**src/rtl/vga_timing_pkg.sv**
```systemverilog
// ----------------------------------------------------------------------------
// vga_timing_pkg
// Shared constants for the VGA raster timing generator: phase encoding of one
// axis, counter width, default 640x480@60 timing and a parameter sanity helper.
// ----------------------------------------------------------------------------
package vga_timing_pkg;

   localparam int CNT_W = 12;

   localparam logic [1:0] PH_ACTIVE = 2'd0;
   localparam logic [1:0] PH_FP     = 2'd1;
   localparam logic [1:0] PH_SYNC   = 2'd2;
   localparam logic [1:0] PH_BP     = 2'd3;

   localparam int DEF_H_ACTIVE = 640;
   localparam int DEF_H_FP     = 16;
   localparam int DEF_H_SYNC   = 96;
   localparam int DEF_H_BP     = 48;
   localparam int DEF_V_ACTIVE = 480;
   localparam int DEF_V_FP     = 10;
   localparam int DEF_V_SYNC   = 2;
   localparam int DEF_V_BP     = 33;

   // An axis is usable when every phase is at least one count long and the
   // whole period still fits the 12-bit counter.
   function automatic bit timingFits(int active, int fp, int sync, int bp);
      return (active >= 1) && (fp >= 1) && (sync >= 1) && (bp >= 1) &&
             ((active + fp + sync + bp) <= 4095);
   endfunction

endpackage

```
**src/rtl/vga_axis_counter.sv**
```systemverilog
// ----------------------------------------------------------------------------
// vga_axis_counter
// One raster axis: a counter running 0..TOTAL-1 with a decode of which phase
// (ACTIVE, FP, SYNC, BP) the current count lies in.
// Ports:
//   i_clk    clock
//   i_rst    synchronous active-high reset, count -> 0
//   i_clr    synchronous clear, count -> 0 (raster stopped)
//   i_inc    advance by one count
//   o_count  current count
//   o_phase  phase of the current count (PH_* encoding)
//   o_wrap   count is at its last value (TOTAL-1)
// ----------------------------------------------------------------------------
module vga_axis_counter
   import vga_timing_pkg::*;
#(
   parameter int ACTIVE = DEF_H_ACTIVE,
   parameter int FP     = DEF_H_FP,
   parameter int SYNC   = DEF_H_SYNC,
   parameter int BP     = DEF_H_BP
) (
   input  logic             i_clk,
   input  logic             i_rst,
   input  logic             i_clr,
   input  logic             i_inc,
   output logic [CNT_W-1:0] o_count,
   output logic [1:0]       o_phase,
   output logic             o_wrap
);

   localparam logic [CNT_W-1:0] FP_START   = CNT_W'(ACTIVE);
   localparam logic [CNT_W-1:0] SYNC_START = CNT_W'(ACTIVE + FP);
   localparam logic [CNT_W-1:0] BP_START   = CNT_W'(ACTIVE + FP + SYNC);
   localparam logic [CNT_W-1:0] LAST       = CNT_W'(ACTIVE + FP + SYNC + BP - 1);

   logic [CNT_W-1:0] r_count;

   // Counter: reset and clear both force zero; otherwise step on i_inc and
   // roll over from LAST back to zero.
   always_ff @(posedge i_clk) begin
      if (i_rst || i_clr) begin
         r_count <= '0;
      end else if (i_inc) begin
         if (r_count == LAST) begin
            r_count <= '0;
         end else begin
            r_count <= r_count + 1'b1;
         end
      end
   end

   // Phase decode: the phases are contiguous ranges starting at 0, so a chain
   // of less-than compares against the range starts is enough.
   always_comb begin
      o_phase = PH_BP;
      if (r_count < FP_START) begin
         o_phase = PH_ACTIVE;
      end else if (r_count < SYNC_START) begin
         o_phase = PH_FP;
      end else if (r_count < BP_START) begin
         o_phase = PH_SYNC;
      end
   end

   assign o_count = r_count;
   assign o_wrap  = (r_count == LAST);

endmodule

```
**src/rtl/vga_timing_gen.sv**
```systemverilog
// ----------------------------------------------------------------------------
// vga_timing_gen
// VGA raster timing: sync pulses, data enable, pixel coordinates and
// line/frame strobes, built from a horizontal and a vertical axis counter.
// Ports:
//   i_clk          clock
//   i_rst          synchronous active-high reset
//   i_en           run enable; 0 stops the raster and clears the counters
//   i_pix_ce       pixel-rate clock enable
//   o_hsync        horizontal sync, HPOL level during the H SYNC phase
//   o_vsync        vertical sync, VPOL level during the V SYNC phase
//   o_de           data enable (H ACTIVE and V ACTIVE)
//   o_x, o_y       pixel coordinates
//   o_line_start   one-clk strobe at x==0 on a pixel tick
//   o_frame_start  one-clk strobe at x==0, y==0 on a pixel tick
// Configuration macro: VGA_TG_OUTREG_EN adds one register stage on every
// output (1 clk extra latency, glitch-free pads); undefined = combinational.
// ----------------------------------------------------------------------------
module vga_timing_gen
   import vga_timing_pkg::*;
#(
   parameter int H_ACTIVE = DEF_H_ACTIVE,
   parameter int H_FP     = DEF_H_FP,
   parameter int H_SYNC   = DEF_H_SYNC,
   parameter int H_BP     = DEF_H_BP,
   parameter int V_ACTIVE = DEF_V_ACTIVE,
   parameter int V_FP     = DEF_V_FP,
   parameter int V_SYNC   = DEF_V_SYNC,
   parameter int V_BP     = DEF_V_BP,
   parameter bit HPOL     = 1'b0,
   parameter bit VPOL     = 1'b0
) (
   input  logic             i_clk,
   input  logic             i_rst,
   input  logic             i_en,
   input  logic             i_pix_ce,
   output logic             o_hsync,
   output logic             o_vsync,
   output logic             o_de,
   output logic [CNT_W-1:0] o_x,
   output logic [CNT_W-1:0] o_y,
   output logic             o_line_start,
   output logic             o_frame_start
);

   // Refuse to build a raster whose phases are empty or whose period does not
   // fit the 12-bit coordinate counters.
   if (!timingFits(H_ACTIVE, H_FP, H_SYNC, H_BP) ||
       !timingFits(V_ACTIVE, V_FP, V_SYNC, V_BP)) begin : g_badTiming
      $error("vga_timing_gen: timing parameters must be >= 1 with totals <= 4095");
   end

   logic             r_running;
   logic             w_advance;
   logic             w_clr;
   logic             w_hWrap;
   logic             w_vInc;
   logic             w_unusedVWrap;
   logic [CNT_W-1:0] w_hCount;
   logic [CNT_W-1:0] w_vCount;
   logic [1:0]       w_hPhase;
   logic [1:0]       w_vPhase;
   logic             w_hsync;
   logic             w_vsync;
   logic             w_de;
   logic [CNT_W-1:0] w_x;
   logic [CNT_W-1:0] w_y;
   logic             w_lineStart;
   logic             w_frameStart;

   // Run flag: any edge with reset or en low stops the raster; the first edge
   // with both clear starts it, and the counters are still at (0,0) then.
   always_ff @(posedge i_clk) begin
      if (i_rst || !i_en) begin
         r_running <= 1'b0;
      end else begin
         r_running <= 1'b1;
      end
   end

   // Counters are cleared on the very edge en drops, so they already read
   // (0,0) when a new run starts. The vertical axis steps only on the
   // horizontal wrap tick, which keeps vsync line-aligned.
   assign w_advance = r_running & i_pix_ce;
   assign w_clr     = ~i_en | ~r_running;
   assign w_vInc    = w_hWrap & w_advance;

   vga_axis_counter #(
      .ACTIVE (H_ACTIVE),
      .FP     (H_FP),
      .SYNC   (H_SYNC),
      .BP     (H_BP)
   ) u_hAxis (
      .i_clk   (i_clk),
      .i_rst   (i_rst),
      .i_clr   (w_clr),
      .i_inc   (w_advance),
      .o_count (w_hCount),
      .o_phase (w_hPhase),
      .o_wrap  (w_hWrap)
   );

   // The vertical wrap is implied by the horizontal wrap plus y==last and is
   // not needed by anything here.
   vga_axis_counter #(
      .ACTIVE (V_ACTIVE),
      .FP     (V_FP),
      .SYNC   (V_SYNC),
      .BP     (V_BP)
   ) u_vAxis (
      .i_clk   (i_clk),
      .i_rst   (i_rst),
      .i_clr   (w_clr),
      .i_inc   (w_vInc),
      .o_count (w_vCount),
      .o_phase (w_vPhase),
      .o_wrap  (w_unusedVWrap)
   );

   // Output decode: everything sits at its inactive level unless the raster
   // is running. Strobes are qualified with the pixel enable so they stay one
   // clk wide even when x lingers at 0 for several clks.
   always_comb begin
      w_hsync      = ~HPOL;
      w_vsync      = ~VPOL;
      w_de         = 1'b0;
      w_x          = '0;
      w_y          = '0;
      w_lineStart  = 1'b0;
      w_frameStart = 1'b0;
      if (r_running) begin
         w_hsync      = (w_hPhase == PH_SYNC) ? HPOL : ~HPOL;
         w_vsync      = (w_vPhase == PH_SYNC) ? VPOL : ~VPOL;
         w_de         = (w_hPhase == PH_ACTIVE) && (w_vPhase == PH_ACTIVE);
         w_x          = w_hCount;
         w_y          = w_vCount;
         w_lineStart  = i_pix_ce && (w_hCount == '0);
         w_frameStart = i_pix_ce && (w_hCount == '0) && (w_vCount == '0);
      end
   end

`ifdef VGA_TG_OUTREG_EN
   logic             r_hsync;
   logic             r_vsync;
   logic             r_de;
   logic [CNT_W-1:0] r_x;
   logic [CNT_W-1:0] r_y;
   logic             r_lineStart;
   logic             r_frameStart;

   // Pad register stage: a plain one-clk copy of the decode, reset to the
   // inactive levels.
   always_ff @(posedge i_clk) begin
      if (i_rst) begin
         r_hsync      <= ~HPOL;
         r_vsync      <= ~VPOL;
         r_de         <= 1'b0;
         r_x          <= '0;
         r_y          <= '0;
         r_lineStart  <= 1'b0;
         r_frameStart <= 1'b0;
      end else begin
         r_hsync      <= w_hsync;
         r_vsync      <= w_vsync;
         r_de         <= w_de;
         r_x          <= w_x;
         r_y          <= w_y;
         r_lineStart  <= w_lineStart;
         r_frameStart <= w_frameStart;
      end
   end

   assign o_hsync       = r_hsync;
   assign o_vsync       = r_vsync;
   assign o_de          = r_de;
   assign o_x           = r_x;
   assign o_y           = r_y;
   assign o_line_start  = r_lineStart;
   assign o_frame_start = r_frameStart;
`else
   assign o_hsync       = w_hsync;
   assign o_vsync       = w_vsync;
   assign o_de          = w_de;
   assign o_x           = w_x;
   assign o_y           = w_y;
   assign o_line_start  = w_lineStart;
   assign o_frame_start = w_frameStart;
`endif

endmodule

```
**config.mk**
```make
export PLATFORM = ihp-sg13g2
export DESIGN_NAME = vga_timing_gen
export DESIGN_NICKNAME = d
export VERILOG_FILES = /design/src/rtl/vga_timing_pkg.sv /design/src/rtl/vga_axis_counter.sv /design/src/rtl/vga_timing_gen.sv
export SDC_FILE = /design/constraint.sdc
export NUM_CORES = 1
export LEC_CHECK = 0
export ABC_AREA = 0
export BUFFER_PORTS_ARGS = -buffer_cell sg13g2_buf_2
export CORE_MARGIN = 24
export CORE_UTILIZATION = 40
export DETAILED_ROUTE_END_ITERATION = 10
export GPL_TIMING_DRIVEN = 0
export PLACE_DENSITY_LB_ADDON = 0.08
export SYNTH_ARGS = -nofsm -noshare
export SYNTH_HDL_FRONTEND = slang
export SYNTH_SLANG_ARGS = --single-unit
export TNS_END_PERCENT = 30
```
**constraint.sdc**
```tcl
create_clock -name i_clk -period 1.4 [get_ports i_clk]
set_input_delay 0 -clock i_clk [delete_from_list [all_inputs] [get_ports i_clk]]
set_output_delay 0 -clock i_clk [all_outputs]
set_load 0.03 [all_outputs]
```
* After elaboration in Yosys (flattened, before gate mapping)
Index checks and enable logic that the tools add are counted.
Word-level totals: logic and storage cells 48, bits in registers 25, bits of input ports 4
Cells by class: equality and inequality tests 4, reduce and logical (&&, ||, !) cells 10, $add $sub $neg 2, bitwise logic cells 5, multiplexer cells 18, $lt $le $gt $ge 6
Operators by type and width (count):
- 12-bit two-way mux | 4
- 12-bit by 10-bit < comparator with 1-bit output (second input constant) | 3
- 12-bit by 9-bit < comparator with 1-bit output (second input constant) | 3
- 12-bit by 1-bit adder with 12-bit output (second input constant) | 2
- 12-bit by 10-bit == test with 1-bit output (second input constant) | 2
- 12-bit logical NOT | 2
- 1-bit two-way mux | 10
- 2-bit two-way mux | 4
- 2-bit == test (second input constant) | 2
- 2-bit logical NOT | 2
- 1-bit logical AND | 3
- 1-bit bitwise AND | 2
- 1-bit logical OR | 2
- 1-bit NOT | 2
- 1-bit logical NOT | 1
- 1-bit bitwise OR | 1

* Logic depth before layout (Yosys ltp)
Gate-level depths: netlist of run 1.
word-level depth 7, gate-level depth with buffers 7, mapped depth without buffers 5

* Modules after synthesis
Synthesis of run 1 repeated with hierarchy kept, for this count alone.
Unflattened totals: cells, all modules 191, area, all modules 2870.4 um2
By module, submodules not included:
- vga_axis_counter at u_vAxis | instances 1, seq. area each 587.9 um2, area an instance 1190.2 um2, cells each 76
- vga_axis_counter at u_hAxis | instances 1, seq. area each 587.9 um2, area an instance 1175.7 um2, cells each 70
- vga_timing_gen | instances 1, seq. area each 49.0 um2, area an instance 504.4 um2, cells each 45

* Least setup slack after synthesis of run 1
Ideal clock, no wire load.
kind flip-flop to flip-flop, start reg u_hAxis.r_count[0], in the netlist u_hAxis.o_count[0], end reg u_vAxis.r_count[11], in the netlist u_vAxis.o_count[11], period minus slack after synthesis 1.189 ns, cell stages (with the launch flop) 6, data required time 1.278 ns, buffers on the path 0, arrival 1.067 ns, setup slack 0.211 ns, library setup time 0.122 ns, path through dfrbpq_1 nand4_1 nor4_2 nand4_1 xor2_1 nor2_1
On the way: word-level cells in the longest chain between the ends 2
Ends and longest elaborated chain:
- start, declared | RTL line vga_axis_counter.sv:36 | logic [CNT_W-1:0] r_count;
- start signal, assigned | RTL line vga_axis_counter.sv:47 | r_count <= r_count + 1'b1;
- 12-bit by 10-bit == test with 1-bit output | RTL line vga_axis_counter.sv:66 | assign o_wrap = (r_count == LAST);
- 1-bit bitwise AND | RTL line vga_timing_gen.sv:86 | assign w_vInc = w_hWrap & w_advance;
- end signal, assigned | RTL line vga_axis_counter.sv:47
- end, declared | RTL line vga_axis_counter.sv:36
Every way passes these cells. A chain may end at the register's enable or synchronous reset.

* Final worst setup path of run 1
start reg u_hAxis.r_count[6], in the netlist u_hAxis.o_count[6], end reg u_vAxis.r_count[7], in the netlist u_vAxis.o_count[7]
Same word-level chain as after synthesis.

==> results_dict.tcl, run 1 <==
set metrics [dict create \
    initial_utilization_pct 41.5 \
    cts.path.max_buffers 2 \
    cp_cell_sequence "or4_1, or4_1, buf_4, buf_2, nor3_2, xnor2_1, nor2_1" \
    setup_viol 0 \
    n_fill_cell 413 \
    min_period_ns 1.32 \
    synthesis.area_mm2 0.00271 \
    critPathBufInv 2 \
    synthDistinctLibCells 27 \
    grt_pass1_vias 1451 \
    status "finished clean" \
    yosysSeqAreaShare_pct 45.3 \
    synthMuxAreaShare_pct 0 \
    ir_drop_uv 3560 \
    post-route-period-util_pct 94.6 \
    wl_per_cell_um 22.8 \
    place_ws_ns -0.114 \
    via_per_inst 5.47 \
    cp_top_family "simple AND/OR/NAND/NOR gates" \
    syn_avg_cell_area_um2 15.2 \
    p_per_area_mw_per_mm2 380 \
    critPathArrivalTime_ns 1.40 \
    synth_xor_xnor_area_share_pct 10.7 \
    nets 264 \
    wl_mm 5.96 \
    worstMarginPinSlew_ns 0.292 \
    rows 21 \
    clock_skew_ns 0.00377 \
    grt_use_total_pct 4.78 \
    core_mm2 0.00652 \
    worstSetupStartpointType "flop" \
    grt_max_degree 9 \
    fanout_violations 0 \
    drive_gt1_share_pct 17.6 \
    first_pass_iters 4 \
    grt_pass1_wl_mm 9.39 \
    clock-sinks 25 \
    grt_overflow 0 \
    antenna_found_initial 0 \
    crit_path_frequent_cell "or4_1" \
    insertion_delay_ns 0.20 \
    root_buffer "buf_4" \
    n_antenna_cell 0 \
    io_pins 33 \
    syn_inst 178 \
    slowest_stage "or4_1" \
    port_buffers 32 \
    slew_headroom_pct 88.4 \
    required_ns 1.48 \
    synth-compound-area-share_pct 2.95 \
    end_kind "flop" \
    p_leak_nw 199 \
    finalHoldViolations 0 \
    drt-initial-drc-count 96 \
    synthFlopType "dfrbpq_1" \
    worstPathMaxFanout 8 \
    timing_worst_setup_path_type "flop to flop" \
    area_growth_pct 27.3 \
    worst_path_largest_cell_delay_ns 0.26 \
    ys_warn_count 1 \
    fp.dieW_um 130 \
    globalplace.congestion 0.497 \
    final.setup.tns_ns 0 \
    max_freq_mhz 755 \
    ant_nets 0 \
    hold_ws_ns 0.0165 \
    drc 0 \
    layout_setup_ws_ns 0.0750 \
    synth_comb_area_leader "simple AND/OR/NAND/NOR gates" \
    cts-buffers-inserted 5 \
    die_h_um 130 \
    synth-seq-cells 25 \
    dpl.hpwl_mm 4.62 \
    die_area_mm2 0.0170 \
    nWellTaps 0 \
    hold_path.class "primary input to flop" \
    slew_viol_final 0 \
    clk_pin_slew_ns 0.05 \
    maxCapViolCount 0 \
    power_mw 1.31 \
    cts_htree_levels 2 \
    cts_tree "done" \
    num_vias 1428 \
    synth_simple_gate_area_share_pct 37.5 \
]
-- metrics by stage --
step	utilization [%]	std cells	area (µm²)
2_1_floorplan	-	202	2880
3_3_place_gp	48.6	234	3170
3_5_place_dp	49.5	242	3230
4_1_cts	51.8	254	3370
5_1_grt	52.9	261	3440
6_report	52.9	261	3440
-- synth_stat cells (all sizes together), types with 4 or more instances --
master,count,area (µm²)
a21oi,4,36.3
inv,7,38.1
nand4,8,87.1
nand3,8,72.6
and2,23,209
nor4,6,76.2
nand2,13,94.3
nor2,29,210
xnor2,8,116
dfrbpq,25,1220
nor3,9,81.6
buf,6,50.8
nand3b,4,50.8
xor2,12,174
-- cell usage in the layout, fill, tap and decap left out, types with 2 or more instances in the layout --
cell type      instances
nand3_1                8
or4_1                  2
tiehi                 25
o21ai_1                2
a21oi_1                4
and2_1                23
nor3_2                 2
xnor2_1                8
or3_1                  2
nand4_1                8
nor4_1                 5
buf_2                 34
dfrbpq_2               2
inv_1                 10
nor2b_1                2
nor3_1                 7
dlygate4sd3_1          2
dfrbpq_1              23
nor2_1                29
xor2_1                12
buf_1                 19
nand3b_1               4
nand2_1               13
and4_1                 2
buf_4                  7
-- worst min-delay path, stage by stage --
cell     delay (ns)
buf_2          0.08
xnor2_1        0.08
nor2_1         0.03
-- kinds of logic after synthesis --
family / Yosys count
AO/OA/AOI/OAI: 8
XOR/XNOR: 20
buffers and inverters: 13
flip-flops: 25
other: 1
AND/OR/NAND/NOR: 111
-- power breakdown --
group | switching, mW | internal [mW] | total [mW]
clock | 0.162 | 0.139 | 0.301
sequential | 0.00145 | 0.964 | 0.965
combinational | 0.0288 | 0.0135 | 0.0423
-- sequential cells by signal (all words and copies together), names as in the netlist --
signal           count
r_running            1
u_vAxis.o_count     12
u_hAxis.o_count     12
-- layer usage --
layer / vias up / track usage [%] / wire [µm]
Metal1: 756 / - / -
Metal2: 634 / 12.2 / 3170
Metal3: 34 / 7.44 / 2570
Metal4: 4 / 0 / 172
Metal5: - / 0 / 51
-- final timing paths --
| check | start | to | slack (ns) | cells after the start |
|---|---|---|---|---|
| max reg2reg | u_hAxis.o_count[6] | u_vAxis.o_count[7] | 0.08 | 7 |
| min reg2reg | u_vAxis.o_count[4] | u_vAxis.o_count[4] | 0.33 | 2 |
| min | i_pix_ce | u_hAxis.o_count[0] | 0.02 | 3 |
| max | u_hAxis.o_count[6] | u_vAxis.o_count[7] | 0.08 | 7 |
-- timing repair --
item | 4_1_cts | 5_1_grt
setup buffers | 2 | 7
endpoints found under the setup margin | 11 | 8
pin swaps | 2 | 2
endpoints found under the hold margin | 1 | 0
resized for setup | 1 | 5
hold buffers | 2 | 0
-- layout make-up --
class                   count  area, µm²  area share [%]
flip-flops and latches     25       1230            35.7
plain buffers               6       50.8            1.48
clock buffers               5       72.6            2.11
multi-input cells         139       1400            40.6
inverters                   7       38.1            1.11
repair buffers             51        457            13.3
clock inverters             3       16.3           0.474
tie cells                  25        181            5.27
(Power assumes the default switching activity.)
==> run 2: changes to the inputs <==
CORE_UTILIZATION = 45   (was 40)
HOLD_SLACK_MARGIN = 0.05   (was unset)
==> run 2 against run 1 <==
Power about the same. Global-route usage increased by 0.20 points. First-iteration DRC count decreased by 36%. Critical endpoint is now u_vAxis.o_count[1].
==> results_dict.tcl, run 2 (synthesized netlist as in run 1, its figures left out) <==
set metrics [dict create \
    fin_cells 262 \
    cts.path.max_buffers 2 \
    cts_htree_levels 2 \
    grt_use_total_pct 4.98 \
    switching_share_pct 14.6 \
    fp.dieW_um 126 \
    die_h_um 126 \
    area_growth_pct 28.8 \
    grt_pass1_wl_mm 8.88 \
    wl_per_cell_um 21.8 \
    slew_headroom_pct 90.4 \
    drt-initial-drc-count 61 \
    critPathCapture "u_vAxis.o_count[1]" \
    p_seq_share_pct 73.8 \
    fanout_violations 0 \
    r2r_end "u_vAxis.o_count[1]" \
    antenna_found_initial 0 \
    max_freq_mhz 746 \
    rsz0062_at_grt "yes" \
    via_per_inst 5.39 \
    slowest_stage "dlygate4sd3_1" \
    num_vias 1412 \
    ant_nets 0 \
    nWellTaps 0 \
    grt_max_degree 9 \
    nets 265 \
    cts-buffers-inserted 5 \
    rows 19 \
    core_mm2 0.00555 \
    end_kind "flop" \
    insertion_delay_ns 0.19 \
    place_inst 242 \
    startpoint "i_pix_ce" \
    post-route-period-util_pct 95.8 \
    clk_pin_slew_ns 0.05 \
    p_leak_nw 139 \
    critPathArrivalTime_ns 1.41 \
    globalplace.congestion 0.495 \
    critPathBufInv 5 \
    worstSetupStartpointType "primary input" \
    timing_worst_setup_path_type "primary input to flop" \
    worstMarginPinSlew_ns 0.240 \
    maxCapViolCount 0 \
    p_comb_share_pct 3.3 \
    routed-wl-metal4_um 299 \
    drc 0 \
    power_mw 1.31 \
    required_ns 1.47 \
    status "finished clean" \
    cts_tree "done" \
    grt_pass1_vias 1367 \
    port_buffers 32 \
    slew_viol_final 0 \
    drive_gt1_share_pct 18.7 \
    n_fill_cell 318 \
    power.switching_mw 0.191 \
    grt_overflow 0 \
    dpl.hpwl_mm 4.30 \
    cp_top_family "buffers and inverters" \
    finalHoldViolations 0 \
    internal_power_mw 1.12 \
    clock_skew_ns 0.00366 \
    root_buffer "buf_4" \
    initial_utilization_pct 48.7 \
    clkPwrFrac_pct 22.9 \
    io_pins 33 \
    n_antenna_cell 0 \
    r2r-start "r_running" \
    p_per_area_mw_per_mm2 376 \
    cp_cell_sequence "dlygate4sd3_1, buf_2, nand4_1, buf_2, buf_1, nor4_2, buf_1, nand2_1, xor2_1, nor2_1" \
    design_area_mm2 0.00349 \
    metal2_length_mm 3.01 \
    worstPathMaxFanout 5 \
    worst_path_largest_cell_delay_ns 0.34 \
    final_cell_mix "34 x buf_2, 29 x nor2_1, 25 x tiehi" \
    wl_mm 5.71 \
    setup_viol 0 \
    hold_path.class "primary input to flop" \
    place_area_mm2 0.00323 \
    r2r_cells 8 \
    r2r_slack_ns 0.07 \
    first_pass_iters 4 \
    min_period_ns 1.34 \
    ir_drop_uv 4170 \
    metal3_length_mm 2.41 \
    clock-sinks 25 \
    path_depth 10 \
    layout_commonest_cell "buf_2" \
    die_area_mm2 0.0158 \
]
-- run 2: cell count changes in the layout (fill, tap and decap cells not counted), sizes merged --
| cell | delta |
|---|---|
| dlygate4sd3 | +1 |
-- run 2: worst min path at each step --
stage                     slack (ns)  startpoint  depth (start not counted)                 end
after CTS                        0.1        i_en                          4  u_vAxis.o_count[9]
after global routing            0.12        i_en                          4  u_vAxis.o_count[9]
after detailed placement        0.13       i_rst                          2           r_running
final                           0.11        i_en                          4  u_vAxis.o_count[9]
after floorplan                 0.06       i_rst                          1           r_running
after global placement          0.13       i_rst                          2           r_running
-- run 2: per-stage QoR --
step	utilization (%)	setup WS [ns]	TNS, ns	hold slack [ns]
2_1_floorplan	-	0.211	0	0.0613
3_3_place_gp	57.1	-0.00231	-0.00231	0.127
3_5_place_dp	58.2	-0.116	-0.393	0.132
4_1_cts	61.5	0.00566	0	0.0997
5_1_grt	62.8	-0.0514	-0.126	0.121
6_report	62.8	0.0594	0	0.108
-- run 2: layout make-up --
cell class / count / area, µm² / share of cell area, %
flip-flops and latches: 25 / 1230 / 35.3
clock inverters: 3 / 16.3 / 0.469
repair buffers: 53 / 497 / 14.3
plain buffers: 5 / 43.5 / 1.25
clock buffers: 5 / 72.6 / 2.08
inverters: 7 / 38.1 / 1.09
tie cells: 25 / 181 / 5.21
multi-input cells: 139 / 1410 / 40.3
-- run 2: worst reg2reg max path, stage by stage (launching register included) --
cell and delay [ns]:
dfrbpq_1 0.23, nand4_1 0.13, buf_2 0.11, buf_1 0.10, nor4_2 0.25, buf_1 0.15
nand2_1 0.07, xor2_1 0.11, nor2_1 0.06
-- run 2: repair_timing --
action,in CTS,in global routing
pin swaps,3,6
setup endpoints to repair,6,21
endpoints found under the hold margin,2,0
setup buffers,5,5
hold buffers,3,0
resized for setup,2,10
-- run 2: power groups by stage --
stage	sequential [mW]	clock (mW)	combinational, mW
floorplan	0.979	0	0.0226
global placement	0.979	0	0.0347
detailed placement	0.979	0	0.0374
CTS	0.964	0.310	0.0426
global route	0.963	0.342	0.0492
finish	0.966	0.300	0.0438
-- run 2: per-layer routing --
layer | track usage, % | vias up | share of wire [%]
Metal5 | 0 | - | 0
Metal4 | 0.0883 | 0 | 5.2
Metal3 | 7.42 | 46 | 42
Metal2 | 13.1 | 602 | 53
Metal1 | - | 764 | -
==> run 3: changes to the inputs <==
ABC_CLOCK_PERIOD_IN_PS = 1400   (was unset)
CORE_UTILIZATION = 35   (was 45)
==> run 3 against run 2 <==
Maximum frequency grew 1.6%. Core utilization is 15 points lower. Sequential power hardly changed. Critical path depth down 1. Worst setup slack better by 0.021 ns. Clock power up 2%. Clock skew barely moved. Sequential share of layout area grew 0.19 points. Final cell count decreased by 0.76%. Critical path type is now flop to flop. Highest routed layer unchanged.
==> results_dict.tcl, run 3 (synthesized netlist as in run 1, its figures left out) <==
set metrics [dict create \
    status "finished clean" \
    cts-buffers-inserted 5 \
    nets 263 \
    port_buffers 32 \
    cp_top_family "buffers and inverters" \
    drc 0 \
    wl_mm 5.77 \
    die_area_mm2 0.0185 \
    grt_overflow 0 \
    io_pins 33 \
    place_ws_ns -0.111 \
    timing_worst_setup_path_type "flop to flop" \
    via_per_inst 5.18 \
    power.switching_mw 0.197 \
    layout_setup_ws_ns 0.0802 \
    slew_headroom_pct 89.6 \
    grt_pass1_vias 1447 \
    ir_drop_uv 3820 \
    cp_cell_sequence "buf_1, buf_4, nand3b_1, buf_1, nor4_2, buf_2, nand4_1, xor2_1, nor2_1" \
    seq_area_mm2 0.00123 \
    core_mm2 0.00730 \
    worst_path_largest_cell_delay_ns 0.17 \
    n_antenna_cell 0 \
    worstPathMaxFanout 8 \
    grt_max_degree 9 \
    dpl.hpwl_mm 4.50 \
    place_inst 242 \
    crit_path_frequent_cell "buf_1" \
    critPathArrivalTime_ns 1.40 \
    nWellTaps 0 \
    drive_gt1_share_pct 18.8 \
    p_seq_share_pct 73.4 \
    design_area_mm2 0.00346 \
    grt_pass1_wl_mm 8.91 \
    num_vias 1346 \
    drt-initial-drc-count 67 \
    globalplace.congestion 0.471 \
    setup_viol 0 \
    end_kind "flop" \
    p_leak_nw 245 \
    finalHoldViolations 0 \
    slowest_stage "dfrbpq_1" \
    p_comb_share_pct 3.4 \
    critPathBufInv 4 \
    multi_input_area_mm2 0.00141 \
    fp.dieW_um 136 \
    insertion_delay_ns 0.20 \
    clk_pin_slew_ns 0.05 \
    hold_path.class "primary input to flop" \
    root_buffer "buf_4" \
    clock-sinks 25 \
    fanout_violations 0 \
    maxCapViolCount 0 \
    clock_skew_ns 0.00345 \
    rows 22 \
    final.setup.tns_ns 0 \
    area_growth_pct 28.0 \
    cts_tree "done" \
    rsz0062_at_grt "yes" \
    worstSetupStartpointType "flop" \
    cts.path.max_buffers 2 \
    final_cell_mix "35 x buf_2, 29 x nor2_1, 25 x tiehi" \
    n_fill_cell 477 \
    max_freq_mhz 758 \
    antenna_found_initial 0 \
    internal_power_mw 1.12 \
    slew_viol_final 0 \
    first_pass_iters 4 \
    worstMarginPinSlew_ns 0.260 \
    min_period_ns 1.32 \
    post-route-period-util_pct 94.3 \
    clkPwrFrac_pct 23.3 \
    fin_cells 260 \
    die_h_um 136 \
    wl_per_cell_um 22.2 \
    place_area_mm2 0.00323 \
    p_per_area_mw_per_mm2 380 \
    initial_utilization_pct 37.0 \
    power_mw 1.32 \
    cts_htree_levels 2 \
    required_ns 1.48 \
    grt_use_total_pct 4.42 \
    layout_commonest_cell "buf_2" \
    switching_share_pct 15.0 \
    ant_nets 0 \
]
==> run 3: cell types whose count changed in the layout (fill, tap and decap cells not counted), sizes merged <==
| cell | before | now |
|---|---|---|
| buf | 60 | 58 |
==> run 3: power groups by stage <==
stage | Clock (mW) | Sequential, mW | Combinational, mW
floorplan | 0 | 0.979 | 0.0226
global placement | 0 | 0.979 | 0.0363
detailed placement | 0 | 0.979 | 0.0388
CTS | 0.316 | 0.964 | 0.0440
global route | 0.344 | 0.963 | 0.0508
finish | 0.306 | 0.965 | 0.0442
==> run 3: layout make-up <==
type	instances	share of cell area, %
multi-input combinational	139	40.6
timing repair buffer	50	13.5
clock inverter	3	0.472
inverter	7	1.10
clock buffer	5	2.10
tie	25	5.24
buffer	6	1.47
sequential	25	35.5
==> run 3: timing repair <==
action,in CTS,in global routing
hold buffers,3,0
setup buffers,2,5
setup endpoints to repair,12,19
pin swaps,2,3
gates resized for setup,2,7
hold endpoints to repair,3,0
==> run 3: worst register-to-register path: cells and delay by family (launching register included) <==
family	cells	stage delay, ns
flip-flops	1	0.17
buffers and inverters	4	0.45
AND/OR/NAND/NOR	4	0.45
XOR/XNOR	1	0.13
==> run 3: per-layer routing <==
metal   routed length, µm  GRT usage (%)
Metal5                  0              0
Metal4                107         0.0509
Metal3               2640           7.48
Metal2               3020           10.5
==> run 3: path summary, 6_finish.rpt <==
kind | start | endpoint | slack [ns] | depth (start not counted)
min | i_en | u_vAxis.o_count[9] | 0.08 | 4
min reg2reg | u_vAxis.o_count[4] | u_vAxis.o_count[4] | 0.33 | 2
max | u_hAxis.o_count[8] | u_vAxis.o_count[11] | 0.08 | 9
max reg2reg | u_hAxis.o_count[8] | u_vAxis.o_count[11] | 0.08 | 9
==> run 3: stage by stage <==
stage          hold WS, ns  utilization (%)
6_report            0.0758             47.4
5_1_grt              0.107             47.4
4_1_cts             0.0738             46.5
3_5_place_dp         0.133             44.2
3_3_place_gp         0.129             43.4
2_1_floorplan       0.0613                -
